## config.mk

```make
export PLATFORM = asap7
export DESIGN_NAME = apb_master_flat
export DESIGN_NICKNAME = d
export VERILOG_FILES = /design/src/rtl/apb_master_pkg.sv /design/src/rtl/apb_master_if.sv /design/src/rtl/apb_master_wait_timer.sv /design/src/rtl/apb_master.sv /design/src/flat_wrapper.sv
export SDC_FILE = /design/constraint.sdc
export NUM_CORES = 1
export LEC_CHECK = 0
export ABC_AREA = 1
export BUFFER_PORTS_ARGS = -buffer_cell BUFx2_ASAP7_75t_R
export CAP_MARGIN = 10
export CORE_MARGIN = 1
export CORE_UTILIZATION = 30
export CORNER = BC
export DETAILED_ROUTE_END_ITERATION = 10
export PLACE_DENSITY = 0.56
export REMOVE_ABC_BUFFERS = 1
export SETUP_SLACK_MARGIN = 2.0
export SLEW_MARGIN = 10
export SYNTH_ARGS = -nofsm -noshare
export SYNTH_HDL_FRONTEND = slang
export SYNTH_SLANG_ARGS = --single-unit
```

## constraint.sdc

```tcl
# times in ps, capacitances in fF
create_clock -name clk -period 150 [get_ports clk]
set_input_delay 7.5 -clock clk [delete_from_list [all_inputs] [get_ports clk]]
set_output_delay 7.5 -clock clk [all_outputs]
set_load 1 [all_outputs]
```

## src/rtl/apb_master_pkg.sv

```systemverilog
// Shared types and default widths for the APB requester and its companion slave.
// The response struct is sized for the shared default data width.
package apb_master_pkg;

  localparam int unsigned APB_ADDR_W      = 32;
  localparam int unsigned APB_DATA_W      = 32;
  localparam int unsigned APB_TIMEOUT_CYC = 16;

  typedef enum logic [1:0] {
    IDLE   = 2'd0,
    SETUP  = 2'd1,
    ACCESS = 2'd2,
    RESP   = 2'd3
  } apb_state_e;

  typedef struct packed {
    logic [APB_DATA_W-1:0] rdata;
    logic                  err;
    logic                  timeout;
  } apb_rsp_t;

  // A zero timeout still needs a 1-bit counter so every width stays legal.
  function automatic int unsigned timer_width(int unsigned cyc);
    return (cyc == 0) ? 1 : $clog2(cyc + 1);
  endfunction

endpackage

```

## src/rtl/apb_master_if.sv

```systemverilog
// APB bus bundle between a requester (master modport) and a responder (slave modport).
interface apb_master_if
  import apb_master_pkg::*;
#(
  parameter int unsigned ADDR_W = APB_ADDR_W,
  parameter int unsigned DATA_W = APB_DATA_W
);

  logic              psel;
  logic              penable;
  logic              pwrite;
  logic [ADDR_W-1:0] paddr;
  logic [DATA_W-1:0] pwdata;
  logic [DATA_W-1:0] prdata;
  logic              pready;
  logic              pslverr;

  modport master (
    output psel, penable, pwrite, paddr, pwdata,
    input  prdata, pready, pslverr
  );

  modport slave (
    input  psel, penable, pwrite, paddr, pwdata,
    output prdata, pready, pslverr
  );

endinterface

```

## src/rtl/apb_master_wait_timer.sv

```systemverilog
// Counts ACCESS wait cycles; expired marks the last cycle allowed before abort.
// The count saturates instead of wrapping, so a stuck slave can never re-arm it.
module apb_master_wait_timer
  import apb_master_pkg::*;
#(
  parameter int unsigned TIMEOUT_CYC = APB_TIMEOUT_CYC
) (
  input  logic clk,
  input  logic rst_n,
  input  logic clear,
  input  logic enable,
  output logic expired
);

  localparam int unsigned     CNT_W  = timer_width(TIMEOUT_CYC);
  localparam bit              ACTIVE = (TIMEOUT_CYC != 0);
  localparam logic [CNT_W-1:0] LIMIT = ACTIVE ? CNT_W'(TIMEOUT_CYC - 1) : '0;

  logic [CNT_W-1:0] count_q;
  logic [CNT_W-1:0] count_d;

  // NOTE: every always_comb output gets its default first, so no path can infer a latch.
  always_comb begin
    count_d = count_q;
    if (clear) begin
      count_d = '0;
    end else if (enable && (count_q != '1)) begin
      count_d = count_q + CNT_W'(1);
    end
  end

  // NOTE: sequential state uses non-blocking assignments only; async reset on rst_n.
  always_ff @(posedge clk or negedge rst_n) begin
    if (!rst_n) begin
      count_q <= '0;
    end else begin
      count_q <= count_d;
    end
  end

  assign expired = ACTIVE && (count_q == LIMIT);

endmodule

```

## src/rtl/apb_master.sv

```systemverilog
// APB requester: one valid/ready command becomes one SETUP/ACCESS transfer, and the
// result (read data, slave error, timeout) is held on the response channel until taken.
module apb_master
  import apb_master_pkg::*;
#(
  parameter int unsigned ADDR_W      = APB_ADDR_W,
  parameter int unsigned DATA_W      = APB_DATA_W,
  parameter int unsigned TIMEOUT_CYC = APB_TIMEOUT_CYC
) (
  input  logic              clk,
  input  logic              rst_n,
  input  logic              cmd_valid,
  output logic              cmd_ready,
  input  logic              cmd_write,
  input  logic [ADDR_W-1:0] cmd_addr,
  input  logic [DATA_W-1:0] cmd_wdata,
  output logic              rsp_valid,
  input  logic              rsp_ready,
  output logic [DATA_W-1:0] rsp_rdata,
  output logic              rsp_err,
  output logic              rsp_timeout,
  apb_master_if.master      apb
);

  apb_state_e        state_q, state_d;
  logic              pwrite_q, pwrite_d;
  logic [ADDR_W-1:0] paddr_q, paddr_d;
  logic [DATA_W-1:0] pwdata_q, pwdata_d;
  apb_rsp_t          rsp_q, rsp_d;

  logic timer_clear;
  logic timer_en;
  logic timer_expired;

  apb_master_wait_timer #(
    .TIMEOUT_CYC (TIMEOUT_CYC)
  ) u_wait_timer (
    .clk     (clk),
    .rst_n   (rst_n),
    .clear   (timer_clear),
    .enable  (timer_en),
    .expired (timer_expired)
  );

  always_comb begin
    state_d     = state_q;
    pwrite_d    = pwrite_q;
    paddr_d     = paddr_q;
    pwdata_d    = pwdata_q;
    rsp_d       = rsp_q;
    timer_clear = 1'b0;
    timer_en    = 1'b0;

    unique case (state_q)
      IDLE: begin
        if (cmd_valid) begin
          pwrite_d    = cmd_write;
          paddr_d     = cmd_addr;
          pwdata_d    = cmd_wdata;
          timer_clear = 1'b1;
          state_d     = SETUP;
        end
      end
      SETUP: begin
        state_d = ACCESS;
      end
      ACCESS: begin
        // pready is checked before the timer so a completion on the last allowed cycle wins.
        if (apb.pready) begin
          rsp_d.rdata   = pwrite_q ? '0 : APB_DATA_W'(apb.prdata);
          rsp_d.err     = apb.pslverr;
          rsp_d.timeout = 1'b0;
          state_d       = RESP;
        end else if (timer_expired) begin
          rsp_d.rdata   = '0;
          rsp_d.err     = 1'b1;
          rsp_d.timeout = 1'b1;
          state_d       = RESP;
        end else begin
          timer_en = 1'b1;
        end
      end
      RESP: begin
        if (rsp_ready) begin
          state_d = IDLE;
        end
      end
      default: begin
        state_d = IDLE;
      end
    endcase
  end

  always_ff @(posedge clk or negedge rst_n) begin
    if (!rst_n) begin
      state_q  <= IDLE;
      pwrite_q <= 1'b0;
      paddr_q  <= '0;
      pwdata_q <= '0;
      rsp_q    <= '0;
    end else begin
      state_q  <= state_d;
      pwrite_q <= pwrite_d;
      paddr_q  <= paddr_d;
      pwdata_q <= pwdata_d;
      rsp_q    <= rsp_d;
    end
  end

  // Handshake and bus strobes decode straight from the state register.
  assign cmd_ready   = (state_q == IDLE);
  assign rsp_valid   = (state_q == RESP);
  assign rsp_rdata   = DATA_W'(rsp_q.rdata);
  assign rsp_err     = rsp_q.err;
  assign rsp_timeout = rsp_q.timeout;

  assign apb.psel    = (state_q == SETUP) || (state_q == ACCESS);
  assign apb.penable = (state_q == ACCESS);
  assign apb.pwrite  = pwrite_q;
  assign apb.paddr   = paddr_q;
  assign apb.pwdata  = pwdata_q;

endmodule

```

## src/flat_wrapper.sv

```systemverilog
// flat-port wrapper written by rule: the top's interface ports become plain ports
module apb_master_flat import apb_master_pkg::*;
#(
  parameter int unsigned ADDR_W      = APB_ADDR_W,
  parameter int unsigned DATA_W      = APB_DATA_W,
  parameter int unsigned TIMEOUT_CYC = APB_TIMEOUT_CYC
)
  (clk, rst_n, cmd_valid, cmd_ready, cmd_write, cmd_addr, cmd_wdata, rsp_valid, rsp_ready, rsp_rdata, rsp_err, rsp_timeout, apb_psel, apb_penable, apb_pwrite, apb_paddr, apb_pwdata, apb_prdata, apb_pready, apb_pslverr);
  apb_master_if #(.ADDR_W(ADDR_W), .DATA_W(DATA_W)) apb_i ();
  input  logic clk;
  input  logic rst_n;
  input  logic cmd_valid;
  output logic cmd_ready;
  input  logic cmd_write;
  input  logic [ADDR_W-1:0] cmd_addr;
  input  logic [DATA_W-1:0] cmd_wdata;
  output logic rsp_valid;
  input  logic rsp_ready;
  output logic [DATA_W-1:0] rsp_rdata;
  output logic rsp_err;
  output logic rsp_timeout;
  output wire logic [$bits(apb_i.psel)-1:0] apb_psel;
  output wire logic [$bits(apb_i.penable)-1:0] apb_penable;
  output wire logic [$bits(apb_i.pwrite)-1:0] apb_pwrite;
  output wire logic [$bits(apb_i.paddr)-1:0] apb_paddr;
  output wire logic [$bits(apb_i.pwdata)-1:0] apb_pwdata;
  input wire logic [$bits(apb_i.prdata)-1:0] apb_prdata;
  input wire logic [$bits(apb_i.pready)-1:0] apb_pready;
  input wire logic [$bits(apb_i.pslverr)-1:0] apb_pslverr;
  assign apb_psel = apb_i.psel;
  assign apb_penable = apb_i.penable;
  assign apb_pwrite = apb_i.pwrite;
  assign apb_paddr = apb_i.paddr;
  assign apb_pwdata = apb_i.pwdata;
  assign apb_i.prdata = apb_prdata;
  assign apb_i.pready = apb_pready;
  assign apb_i.pslverr = apb_pslverr;
  apb_master #(.ADDR_W(ADDR_W), .DATA_W(DATA_W), .TIMEOUT_CYC(TIMEOUT_CYC)) u_core (.clk(clk), .rst_n(rst_n), .cmd_valid(cmd_valid), .cmd_ready(cmd_ready), .cmd_write(cmd_write), .cmd_addr(cmd_addr), .cmd_wdata(cmd_wdata), .rsp_valid(rsp_valid), .rsp_ready(rsp_ready), .rsp_rdata(rsp_rdata), .rsp_err(rsp_err), .rsp_timeout(rsp_timeout), .apb(apb_i));
endmodule
```

## asap7_excerpts/config.mk

```make
# Some lines of asap7/config.mk
# A value set with ?= is a default, which the design's own settings replace.
export DONT_USE_CELLS          = *x1p*_ASAP7* *xp*_ASAP7*
export DONT_USE_CELLS          += SDF* ICG*
export IO_PLACER_H             ?= M4
export IO_PLACER_V             ?= M5
export MIN_ROUTING_LAYER       ?= M2
export MIN_CLK_ROUTING_LAYER   ?= M4
export MAX_ROUTING_LAYER       ?= M7
```

## asap7_excerpts/tech.lef

```lef
# Some lines of asap7/lef/asap7_tech_1x_201209.lef
LAYER M1
  TYPE ROUTING ;
  DIRECTION VERTICAL ;
  PITCH 0.036 ;
  WIDTH 0.018 ;
END M1
LAYER M2
  TYPE ROUTING ;
  DIRECTION HORIZONTAL ;
  WIDTH 0.018 ;
  PITCH 0.045 0.036 ;
END M2
LAYER M3
  TYPE ROUTING ;
  DIRECTION VERTICAL ;
  PITCH 0.036 ;
  WIDTH 0.018 ;
END M3
LAYER M4
  TYPE ROUTING ;
  DIRECTION HORIZONTAL ;
  PITCH 0.048 ;
  WIDTH 0.024 ;
END M4
LAYER M5
  TYPE ROUTING ;
  DIRECTION VERTICAL ;
  PITCH 0.048 ;
  WIDTH 0.024 ;
END M5
LAYER M6
  TYPE ROUTING ;
  DIRECTION HORIZONTAL ;
  PITCH 0.064 ;
  WIDTH 0.032 ;
END M6
LAYER M7
  TYPE ROUTING ;
  DIRECTION VERTICAL ;
  PITCH 0.064 ;
  WIDTH 0.032 ;
  TYPE ROUTING ;
  DIRECTION VERTICAL ;
END M7
# Some lines of asap7/lef/asap7sc7p5t_28_R_1x_220121a.lef
SITE asap7sc7p5t
  CLASS CORE ;
  SIZE 0.054 BY 0.270 ;
END asap7sc7p5t
```

## asap7_excerpts/setRC.tcl

```tcl
# Some lines of asap7/setRC.tcl
# kohm/um and fF/um, for estimates until the routed wires are extracted.
set_layer_rc -layer M2 -resistance 4.62311E-02 -capacitance 1.84542E-01
set_layer_rc -layer M3 -resistance 3.63251E-02 -capacitance 1.53955E-01
set_layer_rc -layer M4 -resistance 2.03083E-02 -capacitance 1.89434E-01
set_layer_rc -layer M5 -resistance 1.93005E-02 -capacitance 1.71593E-01
set_layer_rc -layer M6 -resistance 1.18619E-02 -capacitance 1.76146E-01
set_layer_rc -layer M7 -resistance 1.25311E-02 -capacitance 1.47030E-01
set_wire_rc -signal -resistance 3.23151E-02 -capacitance 1.73323E-01
set_wire_rc -clock -resistance 5.13971E-02 -capacitance 1.44549E-01
```

## asap7_excerpts/cells.lib

```liberty
/* An excerpt, not the whole library; the values are those that the flow read. Cells: for some kinds
   of gate, the type with the most total area after synthesis of the first run. It also covers part
   of the worst setup path after synthesis of the first run. Delay tables are given for some arcs of
   that path. Of an arc's conditions, only those that set its delay on the path are kept. Further
   tables are examples, with their first few index points only. All files have the units and
   conditions of the first. Everything else is left out. */
/* asap7/lib/NLDM/asap7sc7p5t_AO_RVT_FF_nldm_211120.lib.gz */
library (asap7sc7p5t_AO_RVT_FF_nldm_211120) {
  delay_model : table_lookup;
  capacitive_load_unit (1,ff);
  leakage_power_unit : "1pW";
  time_unit : "1ps";
  voltage_unit : "1V";
  nom_temperature : 0;
  nom_voltage : 0.77;
  operating_conditions (PVT_0P77V_0C) {
    process : 1;
    temperature : 0;
    voltage : 0.77;
  }
  lu_table_template (delay_template_7x7_x1) {
    variable_1 : input_net_transition;
    variable_2 : total_output_net_capacitance;
  }
  cell (AOI21x1_ASAP7_75t_R) {
    area : 0.11664;
    pin (Y) {
      direction : output;
      function : "(!A1 * !B) + (!A2 * !B)";
      timing () {
        related_pin : "B";
        timing_sense : negative_unate;
        timing_type : combinational;
        when : "(A1 * !A2)";
        cell_rise (delay_template_7x7_x1) {
          index_1 ("5, 10, 20, 40, 80, 160, 320");
          index_2 ("0.36, 0.72, 1.44, 2.88, 5.76, 11.52, 23.04");
          values ( \
            "6.58224, 7.57425, 9.47029, 13.229, 20.5693, 35.1955, 64.3612", \
            "8.05003, 9.04459, 10.9626, 14.6989, 22.0752, 36.696, 65.8836", \
            "10.1169, 11.4443, 13.8547, 17.8818, 25.2913, 39.8242, 68.9943", \
            "12.9424, 14.6526, 17.8209, 23.0963, 31.6689, 46.3363, 75.462", \
            "16.785, 19.029, 23.0274, 29.9133, 41.2563, 59.0409, 88.1461", \
            "22.3696, 25.2988, 30.3598, 39.3327, 54.1722, 77.5126, 113.554", \
            "30.5717, 34.2711, 40.972, 52.4448, 71.599, 102.22, 149.492" \
          );
        }
      }
    }
    pin (A1) {
      direction : input;
      capacitance : 1.23979;
    }
    pin (A2) {
      direction : input;
      capacitance : 1.08977;
    }
    pin (B) {
      direction : input;
      capacitance : 1.24162;
    }
  }
}
/* asap7/lib/NLDM/asap7sc7p5t_INVBUF_RVT_FF_nldm_220122.lib.gz */
library (asap7sc7p5t_INVBUF_RVT_FF_nldm_211120) {
  lu_table_template (delay_template_7x7_x1) {
    variable_1 : input_net_transition;
    variable_2 : total_output_net_capacitance;
  }
  power_lut_template (power_template_7x7_x1) {
    variable_1 : input_transition_time;
    variable_2 : total_output_net_capacitance;
  }
  cell (BUFx6f_ASAP7_75t_R) {
    area : 0.1458;
    pin (Y) {
      direction : output;
      function : "A";
      timing () {
        related_pin : "A";
        timing_sense : positive_unate;
        timing_type : combinational;
        cell_fall (delay_template_7x7_x1) {
          index_1 ("5, 10, 20, 40, 80, 160, 320");
          index_2 ("2.88, 5.76, 11.52, 23.04, 46.08, 92.16, 184.32");
          values ( \
            "11.6621, 13.293, 16.0337, 20.8956, 30.1405, 48.369, 84.7359", \
            "13.3651, 14.9841, 17.745, 22.5971, 31.841, 50.0699, 86.4332", \
            "16.4406, 18.0847, 20.795, 25.6444, 34.9128, 53.1437, 89.5148", \
            "20.8547, 22.59, 25.426, 30.38, 39.6808, 57.9089, 94.2168", \
            "27.0463, 28.9333, 31.9833, 37.1106, 46.4456, 64.7215, 101.006", \
            "35.7222, 37.8226, 41.1084, 46.4533, 55.8543, 74.0139, 110.301", \
            "48.2373, 50.5824, 54.2681, 60.1279, 69.7688, 87.9994, 124.265" \
          );
        }
      }
    }
    pin (A) {
      direction : input;
      capacitance : 1.33316;
    }
  }
  cell (INVx1_ASAP7_75t_R) {
    area : 0.04374;
    leakage_power () {
      value : 32.6162;
    }
    pin (Y) {
      direction : output;
      function : "!A";
      internal_power () {
        related_pin : "A";
        rise_power (power_template_7x7_x1) {
          index_1 ("5, 10, 20");
          index_2 ("0.72, 1.44, 2.88");
          values ( \
            "0.156114, 0.160783, 0.164614", \
            "0.150311, 0.153121, 0.155965", \
            "0.152338, 0.153436, 0.154352" \
          );
        }
      }
    }
    pin (A) {
      direction : input;
      capacitance : 0.683716;
    }
  }
}
/* asap7/lib/NLDM/asap7sc7p5t_SIMPLE_RVT_FF_nldm_211120.lib.gz */
library (asap7sc7p5t_SIMPLE_RVT_FF_nldm_250407) {
  cell (NOR2x1_ASAP7_75t_R) {
    area : 0.08748;
    cell_leakage_power : 45.8729;
    leakage_power () {
      value : 45.8729;
    }
    pin (Y) {
      direction : output;
      function : "(!A * !B)";
    }
    pin (A) {
      direction : input;
      capacitance : 1.08944;
    }
    pin (B) {
      direction : input;
      capacitance : 1.10419;
    }
  }
}
/* asap7/lib/NLDM/asap7sc7p5t_SEQ_RVT_FF_nldm_220123.lib */
library (asap7sc7p5t_SEQ_RVT_FF_nldm_220123) {
  lu_table_template (delay_template_7x7) {
    variable_1 : input_net_transition;
    variable_2 : total_output_net_capacitance;
  }
  power_lut_template (passive_power_template_7x1) {
    variable_1 : input_transition_time;
  }
  cell (DFFASRHQNx1_ASAP7_75t_R) {
    area : 0.37908;
    leakage_power () {
      value : 190.671;
    }
    pin (QN) {
      direction : output;
      function : "IQN";
      timing () {
        related_pin : "CLK";
        timing_sense : non_unate;
        timing_type : rising_edge;
        cell_fall (delay_template_7x7) {
          index_1 ("5, 10, 20, 40, 80, 160, 320");
          index_2 ("0.72, 1.44, 2.88, 5.76, 11.52, 23.04, 46.08");
          values ( \
            "36.5224, 40.4407, 46.7566, 56.3899, 71.9257, 99.6584, 153.253", \
            "38.0546, 41.9779, 48.2945, 57.9249, 73.4601, 101.169, 154.744", \
            "40.8568, 44.7739, 51.0991, 60.73, 76.2625, 103.966, 157.508", \
            "45.0069, 48.9207, 55.2367, 64.8754, 80.4174, 108.155, 161.747", \
            "50.5199, 54.4289, 60.7485, 70.3828, 85.9414, 113.695, 167.257", \
            "57.7569, 61.6462, 67.9493, 77.5765, 93.1119, 120.851, 174.49", \
            "66.8251, 70.6945, 76.9778, 86.5942, 102.135, 129.85, 183.41" \
          );
        }
      }
    }
    pin (CLK) {
      direction : input;
      capacitance : 0.503152;
      internal_power () {
        when : "(!D * !RESETN * !SETN * !QN)";
        rise_power (passive_power_template_7x1) {
          index_1 ("5, 10");
          values ( \
            "0.3345, 0.32966" \
          );
        }
      }
    }
    pin (D) {
      direction : input;
      capacitance : 0.623429;
    }
    pin (RESETN) {
      direction : input;
      capacitance : 0.802909;
    }
    pin (SETN) {
      direction : input;
      capacitance : 1.16446;
    }
    ff (IQN,IQNN) {
      clear : "!SETN";
      clocked_on : "CLK";
      next_state : "!D";
      preset : "!RESETN";
    }
  }
}
```

# Yosys cells after proc, flatten, opt, wreduce, memory -nomap -nowiden
# Cells that the tools add are included.
dict set report totals {
  output_inout_bits 103
  elab_cells 40
  in_bits 103
  ff_bits 106
}
dict set report classes {
  eq_ne 8
  add_sub_neg 1
  reduce_logical 8
  mux 15
}
# cell n
set ops {}
lappend ops {{$mux W34} 2}
lappend ops {{$mux W32} 1}
lappend ops {{$mux W5} 2}
lappend ops {{$mux W2} 4}
lappend ops {{$pmux W2 S4} 1}
lappend ops {{$add A5 B1 Y5 const B} 1}
lappend ops {{$eq A5 B4 Y1 const B} 1}
lappend ops {{$mux W1} 5}
lappend ops {{$ne A5 B5 Y1 const B} 1}
lappend ops {{$eq A2 B2 Y1 const B} 2}
lappend ops {{$reduce_and A2 Y1} 2}
lappend ops {{$reduce_bool A2 Y1} 2}
lappend ops {{$ne A3 B1 Y1 const B} 1}
lappend ops {{$reduce_and A3 Y1} 1}
lappend ops {{$eq A2 B1 Y1 const B} 1}
lappend ops {{$logic_not A2 Y1} 1}
lappend ops {{$ne A2 B1 Y1 const B} 1}
lappend ops {{$ne A2 B2 Y1 const B} 1}
lappend ops {{$logic_and A1 B1 Y1} 1}
lappend ops {{$logic_or A1 B1 Y1} 1}

# Logic depth before layout (Yosys ltp)
# Gate-level depths: netlist of the first run.
dict set report logic_depth {
  depth_word 7
  ltp_mapped 7
  mapped_depth_nobuf 5
}

# By module
# A second synthesis of the first run with hierarchy kept.
dict set report hier_totals {
  hier_cells 594
  hier_area_um2 82.873
}
# mod cells_per_inst area_each_um2 seq_area_each_um2 instances
set modules_own_cells {}
lappend modules_own_cells {apb_master 557 77.638 38.287 1}
lappend modules_own_cells {apb_master_wait_timer 37 5.234 1.895 1}

# Worst setup path before layout of the first run
# OpenSTA, ideal clock, no wires.
dict set report synth_path {
  path_type {register to register}
  start {reg u_core.state_q[0]}
  end {reg u_core.u_wait_timer.count_q[2]}
  stages_incl_launch_ff 8
  arrival_time_ps 146.6
  period_less_slack_ps 162.0
  path_buffers 2
  required_ps 134.6
  setup_time_ps 15.4
  path_slack_ps -12.0
  cell_sequence {DFFASRHQNx1 -> BUFx4f -> NAND2x2 -> NOR2x2 -> BUFx6f -> AOI21x1 -> NAND2x1 -> OAI21x1}
}
dict set report synth_between {
  elab_chain_cells 4
  elab_cells_between_ends 7
  classes_between {eq/ne: 1; mux: 3; reduce/logical: 3}
}
# element line_no
set synth_rtl {}
lappend synth_rtl {{from (decl)} apb_master.sv:25} ;# apb_state_e state_q, state_d;
lappend synth_rtl {{from (signal assigned)} apb_master.sv:102} ;# state_q <= state_d;
lappend synth_rtl {{$eq A2 B2 Y1} apb_master.sv:54} ;# unique case (state_q)
lappend synth_rtl {{$mux W1} apb_master.sv:54}
lappend synth_rtl {{$logic_and A1 B1 Y1} apb_master_wait_timer.sv:27} ;# end else if (enable && (count_q != '1)) begin
lappend synth_rtl {{$reduce_bool A2 Y1 (no source line)} n/a}
lappend synth_rtl {{to (signal assigned)} apb_master_wait_timer.sv:37} ;# count_q <= count_d;
lappend synth_rtl {{to (decl)} apb_master_wait_timer.sv:19} ;# logic [CNT_W-1:0] count_q;
# Several ways; a longest one is shown, not always the timed one.
# A chain may end at the register's enable or synchronous reset.

# Worst setup path in the final report of the first run
dict set report layout_path {
  start {reg u_core.state_q[0]}
  end {reg u_core.rsp_q (netlist bit u_core.rsp_rdata[8])}
}
dict set report layout_between {
  elab_chain_cells 2
}
# element line_no
set layout_rtl {}
lappend layout_rtl {{$eq A2 B2 Y1} apb_master.sv:54}
lappend layout_rtl {{$reduce_and A2 Y1 (no source line)} n/a}
lappend layout_rtl {{to (signal assigned)} apb_master.sv:106} ;# rsp_q <= rsp_d;
lappend layout_rtl {{to (decl)} apb_master.sv:29} ;# apb_rsp_t rsp_q, rsp_d;
# Every way passes these cells.

# Use of the excerpt's cells after synthesis of the first run
# lib_cell n total_area_um2
set synth_cells_by_type {}
lappend synth_cells_by_type {DFFASRHQNx1 106 40.182}
lappend synth_cells_by_type {INVx1 146 6.386}
lappend synth_cells_by_type {NOR2x1 73 6.386}
lappend synth_cells_by_type {AOI21x1 9 1.050}
lappend synth_cells_by_type {BUFx6f 2 0.292}
lappend synth_cells_by_type {{types not in the excerpt (18)} 186 18.371}
lappend synth_cells_by_type {total 522 72.667}

# Worst setup path after synthesis of the first run, arc by arc
# OpenSTA, ideal clock, no wires.
dict set report synth_launch {
  path_type {register to register}
  launch_clk_at_ps 0.0
}
# lib_cell arc edge_in_out input_slew_ps fanout load_fF arc_delay_ps
set synth_arcs {}
lappend synth_arcs {DFFASRHQNx1 {CLK -> QN} {rise -> fall} 0.0 1 1.09 37.0}
lappend synth_arcs {BUFx4f {A -> Y} {fall -> fall} 16.8 8 11.03 22.2}
lappend synth_arcs {NAND2x2 {A -> Y} {fall -> rise} 17.1 3 4.01 15.3}
lappend synth_arcs {NOR2x2 {B -> Y} {rise -> fall} 18.9 8 5.59 15.2}
lappend synth_arcs {BUFx6f {A -> Y} {fall -> fall} 20.8 10 8.47 19.5}
lappend synth_arcs {AOI21x1 {B -> Y} {fall -> rise} 10.9 4 4.64 19.5}
lappend synth_arcs {NAND2x1 {B -> Y} {rise -> fall} 35.0 1 1.38 11.4}
lappend synth_arcs {OAI21x1 {B -> Y} {fall -> rise} 15.1 1 0.62 6.4}
dict set report synth_capture {
  arrival_time_ps 146.6
  required_ps 134.6
  path_slack_ps -12.0
}

==> results.md, run 1 <==
- Final Hold Fails: 0
- First-pass GRT wire length: 3070 um
- Total Wirelength: 2140 um
- Final non-filler cell total: 1331
- Synth area leaders: DFFASRHQNx1 55%, INVx1 8.8%, NOR2x1 8.8%
- Total gr overflow: 0
- Cell variety after synth: 23
- Setup ws final: -29.4 ps
- Static Leak: 69.1 nW
- Critical Path Fanout Max: 7
- CP max stage delay: 49 ps
- Fmax achieved: 5.57 GHz
- TritonCTS clock tree: done
- Antenna Nets Post-Route: 0
- RSZ-0062 raised after global routing: true
- CTS max path bufs: 2
- Slowest-stage cell, CP: DFFASRHQNx1
- Initial Util: 30.5%
- Final setup viols: 110
- Die Y: 17.6 um
- Via count: 7238
- Routability cong.: 0.541
- Crit path DAT: 215 ps
- Die X: 17.6 um
- Pwr per Cell Area: 48300 nW/um^2
- Vias per cell: 5.44
- Cells after Synth: 522
- Max-cap viol count: 0
- Run status: finished with violations
- Sequential share of the synthesized area: 55.3%
- Ys async rst share: 100%
- DR DRC count: 0
- Final number of max-transition violations: 0
- Row Count: 57
- Pin count of the biggest net entering global routing: 34
- CP required: 186 ps
- Period utilization: 120%
- Hold WC Path Type: in2async
- CP startpoint kind: flip-flop
- Most frequent CP cell: BUFx6f
- CP cell instances: BUFx6f -> BUFx6f -> NAND2x2 -> BUFx6f -> AOI21x1 -> BUFx6f -> OAI21x1
- Share of cells above drive strength 1: 58.1%
- Clk slew on worst S/H paths: 26 ps
- Synthesized area: 72.7 sq um
- Number of H-tree levels: 3
- Detailed Place HPWL: 1310 um
- Final-stage net count: 1316
- Slew HR: 81.1%
- Yosys top cell by area: DFFASRHQNx1
- Fill count: 1081
- Synth Register Bits: 106
- YS warnings: 1
- Setup slack at placement: -7.53 ps
- Measured slew at the worst slew-check pin: 60.5 ps
- Antenna diode count: 0
- Synth Area per Inst: 0.139 sq um
- Total Routing Usage GR: 7.61%
- Failing checks: setup timing
- Clk Latency, worst-skew pair: 50 ps
- M2 Usage GRT: 17.6%
- Ports: 206
- Port Buffer Count: 205
- Hold slack: 2.11 ps
- Clock sinks: 106
- Core area: 239 sq um
- Global route hottest layer: M2
- Count leader, synth: INVx1
- Worst Reg-to-Reg Cells: 7
- Root buffer cell: BUFx4
- Total power: 6.44 mW
- Final Skew: 3.58 ps
- Die ar.: 308 sq um
- Vias in the first global route: 6496
- CTS Buf Count: 9
- Dpl cells: 966
- CP Capture Type: flip-flop
- CP Class: reg2reg
- TritonRoute pass-1 iters: 4
- Area Overhead vs Synth: 83.5%
- Worst vdd ir: 17200 uV
- Min Tclk post-route: 179 ps
- Routed wire length per instance: 1.61 um
- Most instantiated cells after synthesis: 146 x INVx1, 106 x DFFASRHQNx1, 73 x NOR2x1
- Post-synth top area share: 55.3%
- Main synth FF type: DFFASRHQNx1
- Detailed Route Iter0 Violations: 133
- GRT M3 Usage: 14.5%
- M4 Resource Use GR: 2.84%
## critical path: cells and delay by family (launching register included)
family                 cells  cell delay [ps]
DFF                        1               49
AOI/OAI and AO/OA          2               31
and+or+nand+nor            1               10
buffers and inverters      4               71
## layout make-up
cell class                 count  area [sq um]  area share [%]
tap                          114          3.32            2.49
tie                          106          4.64            3.48
multi-input combinational    241          27.6            20.7
clock buffer                  11          1.22           0.918
inverter                     146          6.50            4.88
timing repair buffer         603          49.5            37.1
sequential                   106          40.2            30.1
clock inverter                 4         0.394           0.295
## flip-flops by register name, indices dropped and copies added, names as in the netlist
signal / count
u_core.apb.paddr: 32
u_core.apb.pwdata: 32
u_core.apb.pwrite: 1
u_core.rsp_err: 1
u_core.rsp_rdata: 32
u_core.rsp_timeout: 1
u_core.state_q: 2
u_core.u_wait_timer.count_q: 5
## what timing repair did
item,CTS,global route
pin swaps,8,6
hold buffers,205,111
hold endpoints to repair,132,78
setup buffers,14,2
gates resized for setup,117,28
setup endpoints to repair,108,111
gates cloned,18,1
## metrics by stage
stage,util (%),instance area (sq um),TNS [ps]
after floorplan,-,74.9,-14236
after global placement,41.3,98.4,-269
after detailed placement,41.3,98.4,-351
after CTS,51.9,124,-2339
after global routing,55.9,133,-2976
final,55.9,133,-2370
## power by group
group          leakage [nW]  total, mW  switching [mW]  internal (mW)
Sequential             12.0       2.31           0.537           1.78
Clock                  1.27      0.594           0.375          0.220
Combinational          55.9       3.54            1.51           2.02
Total                  69.1       6.44            2.42           4.02
## layout by cell type (no fill, tap or decap), drive strengths merged
cell type,instances
TIEHI,106
OA21,1
DFFASRHQN,106
OR4,32
AOI21,9
NOR3,2
OAI21,37
INV,150
AND3,1
XNOR2,1
NOR2,74
NAND2,12
NAND3,3
BUF,614
AO21,66
AND2,2
OR2,1
## path summary, 6_finish.rpt
path / from / endpoint / slack, ps
hold / removal: rst_n / u_core.apb.paddr[9] / 2
setup reg to reg: u_core.state_q[0] / u_core.rsp_rdata[8] / -29
min in group clk: apb_pslverr / u_core.rsp_err / 2
max in group asynchronous: rst_n / u_core.apb.pwdata[7] / 116
hold reg to reg: u_core.rsp_rdata[19] / u_core.rsp_rdata[19] / 38
setup / recovery: u_core.state_q[0] / u_core.rsp_rdata[8] / -29
## kinds of logic (layout without fill, tap and decap cells)
logic type                count (synthesis)  after routing  share of synthesized area, %
AOI/OAI and AO/OA                       113            113                          15.7
xor gates and xnor gates                  1              1                         0.221
buffers and inverters                   174            764                          12.1
and+or+nand+nor                         127            127                          16.7
DFF                                     106            106                          55.3
other                                     1            106                        0.0602
## metal layers
metal  up-vias  share of wire [%]  wire [um]
M1        2852                  -          -
M2        3827                 36        775
M3         456                 48       1040
M4         103                 11        242
M5           0                4.0         85
M6           0                  0          0
M7           -                  0          0
Power figures use the tool's default switching activity.
==> inputs of run 2 (changes only) <==
- PLACE_DENSITY: 0.56 -> 0.55
- SYNTH_HIERARCHICAL: default -> 1
- SYNTH_MINIMUM_KEEP_SIZE: default -> 0
==> results.md, run 2 <==
- Row Count: 61 (+7.0%)
- YS warnings: 34 (+33)
- Period utilization: 121% (+1.0 points)
- Detailed Place HPWL: 1580 um (+21%)
- Final core occ: 52.4% (-3.5 points)
- Fmax achieved: 5.53 GHz (-0.84%)
- Compound-gate portion of the synthesized area: 29.1% (+13 points)
- Vias in the first global route: 7176 (+10%)
- Number of H-tree levels: 3 (unchanged)
- CTS Buf Count: 9 (unchanged)
- Setup ws final: -30.9 ps (-1.53 ps)
- Xor and xnor area share after synthesis: 0.387% (+0.17 points)
- Fin Setup TNS: -2240 ps (+130 ps)
- Die ar.: 347 sq um (+12%)
- Seq pwr share: 28.7% (-7.2 points)
- Vias per cell: 5.43 (-0.12%)
- Worst vdd ir: 15800 uV (-8.3%)
- Synthesized area: 82.9 sq um (+14%)
- Hold slack: 2.10 ps (-0.00912 ps)
- Dpl cells: 1052 (+8.9%)
- Yosys top cell by area: DFFASRHQNx1
- Cells after Synth: 594 (+14%)
- Routability cong.: 0.529 (-2.2%)
- Final-stage net count: 1432 (+8.8%)
- Total Routing Usage GR: 7.90% (+0.29 points)
- CP Capture Type: flip-flop
- Cell variety after synth: 21 (-8.7%)
- Most frequent cells in the layout: 566 x BUFx2, 200 x OAI21x1, 173 x INVx1
- Run status: finished with violations
- Die X: 18.6 um (+6.0%)
- Main synth FF type: DFFASRHQNx1
- Final non-filler cell total: 1456 (+9.4%)
- Synth area leaders: DFFASRHQNx1 48%, OAI21x1 28%, INVx1 9.4%
- Most instantiated cells after synthesis: 200 x OAI21x1, 178 x INVx1, 106 x DFFASRHQNx1
- Final Hold Fails: 0 (unchanged)
- Routed wire length per instance: 1.66 um (+3.3%)
- Core area: 273 sq um (+14%)
- Antenna diode count: 0 (unchanged)
- Initial Util: 30.4% (-0.11 points)
- TritonRoute pass-1 iters: 4 (unchanged)
- Ys async rst share: 100% (unchanged)
- Clock sinks: 106 (unchanged)
- Measured slew at the worst slew-check pin: 66.8 ps (+6.29 ps)
- Combinational Power Share: 60.8% (+5.9 points)
- Share of cells above drive strength 1: 52.2% (-5.8 points)
- Psw: 2.57 mW (+6.2%)
- Commonest non-fill, non-tap cell in the layout: BUFx2
- RSZ-0062 raised after global routing: true
- Post-synth top area share: 48.5% (-6.8 points)
- Max-cap viol count: 0 (unchanged)
- Hold WC Path Type: in2reg
- Combinational family with the most area after synthesis: compound AO/OA/AOI/OAI gates
- Root buffer cell: BUFx4
- Final setup viols: 109 (-0.91%)
- Detailed Route Iter0 Violations: 66 (-50%)
- Crit path DAT: 219 ps (+3 ps)
- Synth Area per Inst: 0.140 sq um (+0.22%)
- CP required: 188 ps (+2 ps)
- Antenna Nets Post-Route: 0 (unchanged)
- Failing checks: setup timing
- Area share of and/or/nand/nor cells after synthesis: 7.69% (-9.0 points)
- Synth Register Bits: 106 (unchanged)
- Clock power share: 10.4% (+1.2 points)
- Final Skew: 3.22 ps (-0.366 ps)
- Fill count: 1399 (+29%)
- Pin count of the biggest net entering global routing: 32 (-5.9%)
- Sequential share of the synthesized area: 48.5% (-6.8 points)
- CP startpoint kind: flip-flop
- Ports: 206 (unchanged)
- Total gr overflow: 0 (unchanged)
- Critical Path Fanout Max: 15 (+8)
- Via count: 7908 (+9.3%)
- Pwr per Cell Area: 44700 nW/um^2 (-7.6%)
- Switching share of power: 40.2% (+2.6 points)
- CTS max path bufs: 2 (unchanged)
- Count leader, synth: OAI21x1
- Adder-cell share of the synthesized area: 0% (unchanged)
- TritonCTS clock tree: done
- First-pass GRT wire length: 3510 um (+15%)
- Clk slew on worst S/H paths: 23 ps (-3 ps)
- Static Leak: 74.4 nW (+7.7%)
- DR DRC count: 0 (unchanged)
- CP Class: reg2reg
- Port Buffer Count: 205 (unchanged)
- Area Overhead vs Synth: 72.8%
- Internal power: 3.82 mW (-4.9%)
- Total Wirelength: 2420 um (+13%)
- Slew HR: 79.1% (-2.0 points)
- Clk Latency, worst-skew pair: 50 ps (about the same)
- Die Y: 18.6 um (+6.0%)
- Final number of max-transition violations: 0 (unchanged)
- Min Tclk post-route: 181 ps (+1.53 ps)
-- run 2: changes by cell type after synthesis, sizes merged, moves of 4 or more --
cell	previous run	this run
NAND2	12	41
OR4	32	0
NOR2	74	13
AOI21	9	5
INV	146	180
AO21	66	0
OAI21	37	200
BUF	28	36
-- run 2: repair_timing --
| item | 4_1_cts | 5_1_grt |
|---|---|---|
| cloned | 7 | 1 |
| pin swaps | 60 | 16 |
| hold buffers | 217 | 148 |
| setup buffers | 8 | 8 |
| gates resized for setup | 52 | 17 |
| endpoints found under the hold margin | 208 | 93 |
| setup endpoints to repair | 109 | 109 |
-- run 2: power groups by stage --
stage | combinational [mW] | clock, mW | sequential, mW
floorplan | 1.90 | 0 | 1.87
global placement | 3.11 | 0 | 1.88
detailed placement | 3.12 | 0 | 1.88
CTS | 3.67 | 0.677 | 1.84
global route | 4.08 | 0.705 | 1.86
finish | 3.89 | 0.666 | 1.84
-- run 2: cell families after synthesis --
logic type	after synthesis
compound gates	206
xor+xnor	2
buf+inv	216
flops	106
other cells	2
simple gates	62
-- run 2: per-stage QoR --
stage	cell area (sq um)	worst slack, ps	total power [mW]
after floorplan	83.5	-262	3.77
after global placement	109	-34.6	4.99
after detailed placement	109	-35.7	5.00
after CTS	131	-32.8	6.19
after global routing	143	-37.2	6.65
final	143	-30.9	6.40
-- run 2: metal layers --
layer	routed length [um]	track usage, %	vias up
M2	917	18.3	4218
M1	-	-	3143
M5	76	2.17	2
M3	1160	15.0	456
M7	0	0	-
M6	0	0	0
M4	271	3.57	89
-- run 2: worst max-delay path, stage by stage, from the launching register on --
cell         delay (ps)
DFFASRHQNx1          52
NOR2x2               15
NAND2x2              13
NOR2x1               12
BUFx3                16
NOR2x1               13
BUFx6f               22
OAI21x1              12
OAI21x1               7
-- run 2: worst paths after layout --
| check | startpoint | endpoint | slack, ps | cells after the start |
|---|---|---|---|---|
| max | u_core/u_wait_timer/count_q[1] | u_core/rsp_rdata[23] | -31 | 8 |
| min | cmd_wdata[3] | u_core/apb.pwdata[3] | 2 | 6 |
| max reg2reg | u_core/u_wait_timer/count_q[1] | u_core/rsp_rdata[23] | -31 | 8 |
| min reg2reg | u_core/rsp_timeout | u_core/rsp_timeout | 40 | 1 |
| max in group asynchronous | rst_n | u_core/apb.pwdata[10] | 117 | 5 |
| min in group asynchronous | rst_n | u_core/apb.paddr[12] | 9 | 5 |
-- run 2: final cells by class --
cell class / count / area (sq um) / area share, %
Sequential cell: 106 / 40.2 / 28.1
Inverter: 180 / 7.99 / 5.58
Tap cell: 122 / 3.56 / 2.48
Multi-Input combinational cell: 270 / 31.0 / 21.6
Clock inverter: 4 / 0.379 / 0.265
Clock buffer: 12 / 1.56 / 1.09
Timing Repair Buffer: 656 / 53.9 / 37.7
Tie cell: 106 / 4.64 / 3.24
==> inputs of run 3 (changes only) <==
- CORE_UTILIZATION: 30 -> 39
- PLACE_DENSITY: 0.55 -> 0.67
==> results.md, run 3 (synthesized netlist as in run 2, its figures left out) <==
- Vias in the first global route: 7267 (+1.3%)
- Number of H-tree levels: 3 (unchanged)
- CTS max path bufs: 2 (unchanged)
- Fmax achieved: 5.61 GHz (+1.5%)
- Final-stage net count: 1436 (+0.28%)
- Run status: finished with violations
- Critical Path Fanout Max: 7 (-8)
- Final Hold Fails: 0 (unchanged)
- Die ar.: 275 sq um (-21%)
- Final number of max-transition violations: 0 (unchanged)
- Most frequent cells in the layout: 561 x BUFx2, 200 x OAI21x1, 175 x INVx1
- CP Class: reg2reg
- Row Count: 53 (-13%)
- Pwr per Cell Area: 45300 nW/um^2 (+1.5%)
- Vias per cell: 5.69 (+4.8%)
- Antenna Nets Post-Route: 0 (unchanged)
- CP startpoint kind: flip-flop
- Root buffer cell: BUFx4
- Final setup viols: 107 (-1.8%)
- Total gr overflow: 0 (unchanged)
- Area Overhead vs Synth: 73.3%
- Static Leak: 75.3 nW (+1.2%)
- RSZ-0062 raised after global routing: true
- TritonCTS clock tree: done
- Share of cells above drive strength 1: 52.3% (+0.068 points)
- Routed wire length per instance: 1.82 um (+9.3%)
- Measured slew at the worst slew-check pin: 88.5 ps (+21.7 ps)
- Clk Latency, worst-skew pair: 49 ps (about the same)
- CTS Buf Count: 9 (unchanged)
- Slew HR: 72.3% (-6.8 points)
- Total Routing Usage GR: 10.2% (+2.3 points)
- Total Wirelength: 2620 um (+8.4%)
- Setup ws final: -28.3 ps (+2.61 ps)
- Multi-input logic area: 31.0 sq um (+0.19%)
- Core area: 208 sq um (-24%)
- First-pass GRT wire length: 3650 um (+3.9%)
- Hold WC Path Type: in2reg
- Detailed Place HPWL: 1480 um (-6.3%)
- Initial Util: 39.9% (+9.5 points)
- Pin count of the biggest net entering global routing: 33 (+3.1%)
- Antenna diode count: 0 (unchanged)
- TritonRoute pass-1 iters: 4 (unchanged)
- DR DRC count: 0 (unchanged)
- Min Tclk post-route: 178 ps (-2.61 ps)
- CP required: 186 ps (about the same)
- Die X: 16.6 um (-11%)
- Final Skew: 2.90 ps (-0.322 ps)
- Fin Setup TNS: -1701 ps (+539 ps)
- CP Capture Type: flip-flop
- Die Y: 16.6 um (-11%)
- Period utilization: 119% (-1.7 points)
- Clk slew on worst S/H paths: 27 ps (+4 ps)
- Fill count: 895 (-36%)
- Failing checks: setup timing
- Ports: 206 (unchanged)
- Detailed Route Iter0 Violations: 110 (+67%)
- Commonest non-fill, non-tap cell in the layout: BUFx2
- Register area: 40.2 sq um (unchanged)
- Setup slack at placement: -32.4 ps (+3.31 ps)
- Crit path DAT: 215 ps (-4 ps)
- Routability cong.: 0.552 (+4.3%)
- Worst vdd ir: 12400 uV (-22%)
- Max-cap viol count: 0 (unchanged)
- Via count: 8218 (+3.9%)
- Port Buffer Count: 205 (unchanged)
- Clock sinks: 106 (unchanged)
==> run 3: final timing paths <==
kind | start | end | slack (ps) | cells after the start
worst max register to register | u_core/u_wait_timer/count_q[0] | u_core/rsp_rdata[3] | -28 | 9
worst max-delay path | u_core/u_wait_timer/count_q[0] | u_core/rsp_rdata[3] | -28 | 9
worst min-delay path | cmd_addr[29] | u_core/apb.paddr[29] | 0.2 | 6
worst min register to register | u_core/rsp_timeout | u_core/rsp_timeout | 41 | 1
max in group asynchronous | rst_n | u_core/u_wait_timer/count_q[3] | 110 | 5
min in group asynchronous | rst_n | u_core/rsp_rdata[24] | 12 | 5
==> run 3: repair_timing <==
action | CTS | global route
setup endpoints to repair | 104 | 109
pin swaps | 12 | 12
resized for setup | 71 | 15
setup buffers | 17 | 4
hold endpoints to repair | 172 | 91
hold buffers | 217 | 143
cloned | 10 | 2
==> run 3: cell type report <==
class                      count  share of cell area (%)
clock buffer                  11                   0.883
clock inverter                 5                   0.518
inverter                     180                    5.56
multi-input combinational    270                    21.6
sequential                   106                    28.0
tap                          106                    2.15
tie                          106                    3.23
timing repair buffer         660                    38.1
==> run 3: where the power goes <==
part	switching, mW	total, mW	internal [mW]
Sequential	0.164	1.84	1.67
Clock	0.406	0.641	0.235
Combinational	2.09	4.03	1.94
==> run 3: through the flow <==
step | power [mW] | cells | util, % | instance area [sq um] | hold WS [ps]
after detailed placement | 5.01 | 1036 | 52.2 | 109 | 19.5
after global placement | 5.00 | 1036 | 52.2 | 109 | 18.5
after CTS | 6.31 | 1296 | 63.7 | 132 | -32.8
after floorplan | 3.77 | 662 | - | 83.5 | -9.40
after global routing | 6.73 | 1444 | 69.1 | 144 | 0.182
final | 6.51 | 1444 | 69.1 | 144 | 0.209
==> run 3: worst max-delay path, cell delays in order, from the launching register on <==
cell	delay, ps
DFFASRHQNx1	52
NOR2x2	14
NAND2x2	8
NOR2x1	11
INVx2	8
NAND2x2	11
BUFx6f	15
NAND2x2	13
BUFx6f	19
OAI21x1	10
==> run 3: per-layer routing <==
layer  GRT usage [%]  routed length [um]
M3              20.5                1370
M4              4.71                 306
M7                 0                   2
M6                 0                   0
M5              3.09                 105
M2              21.7                 839
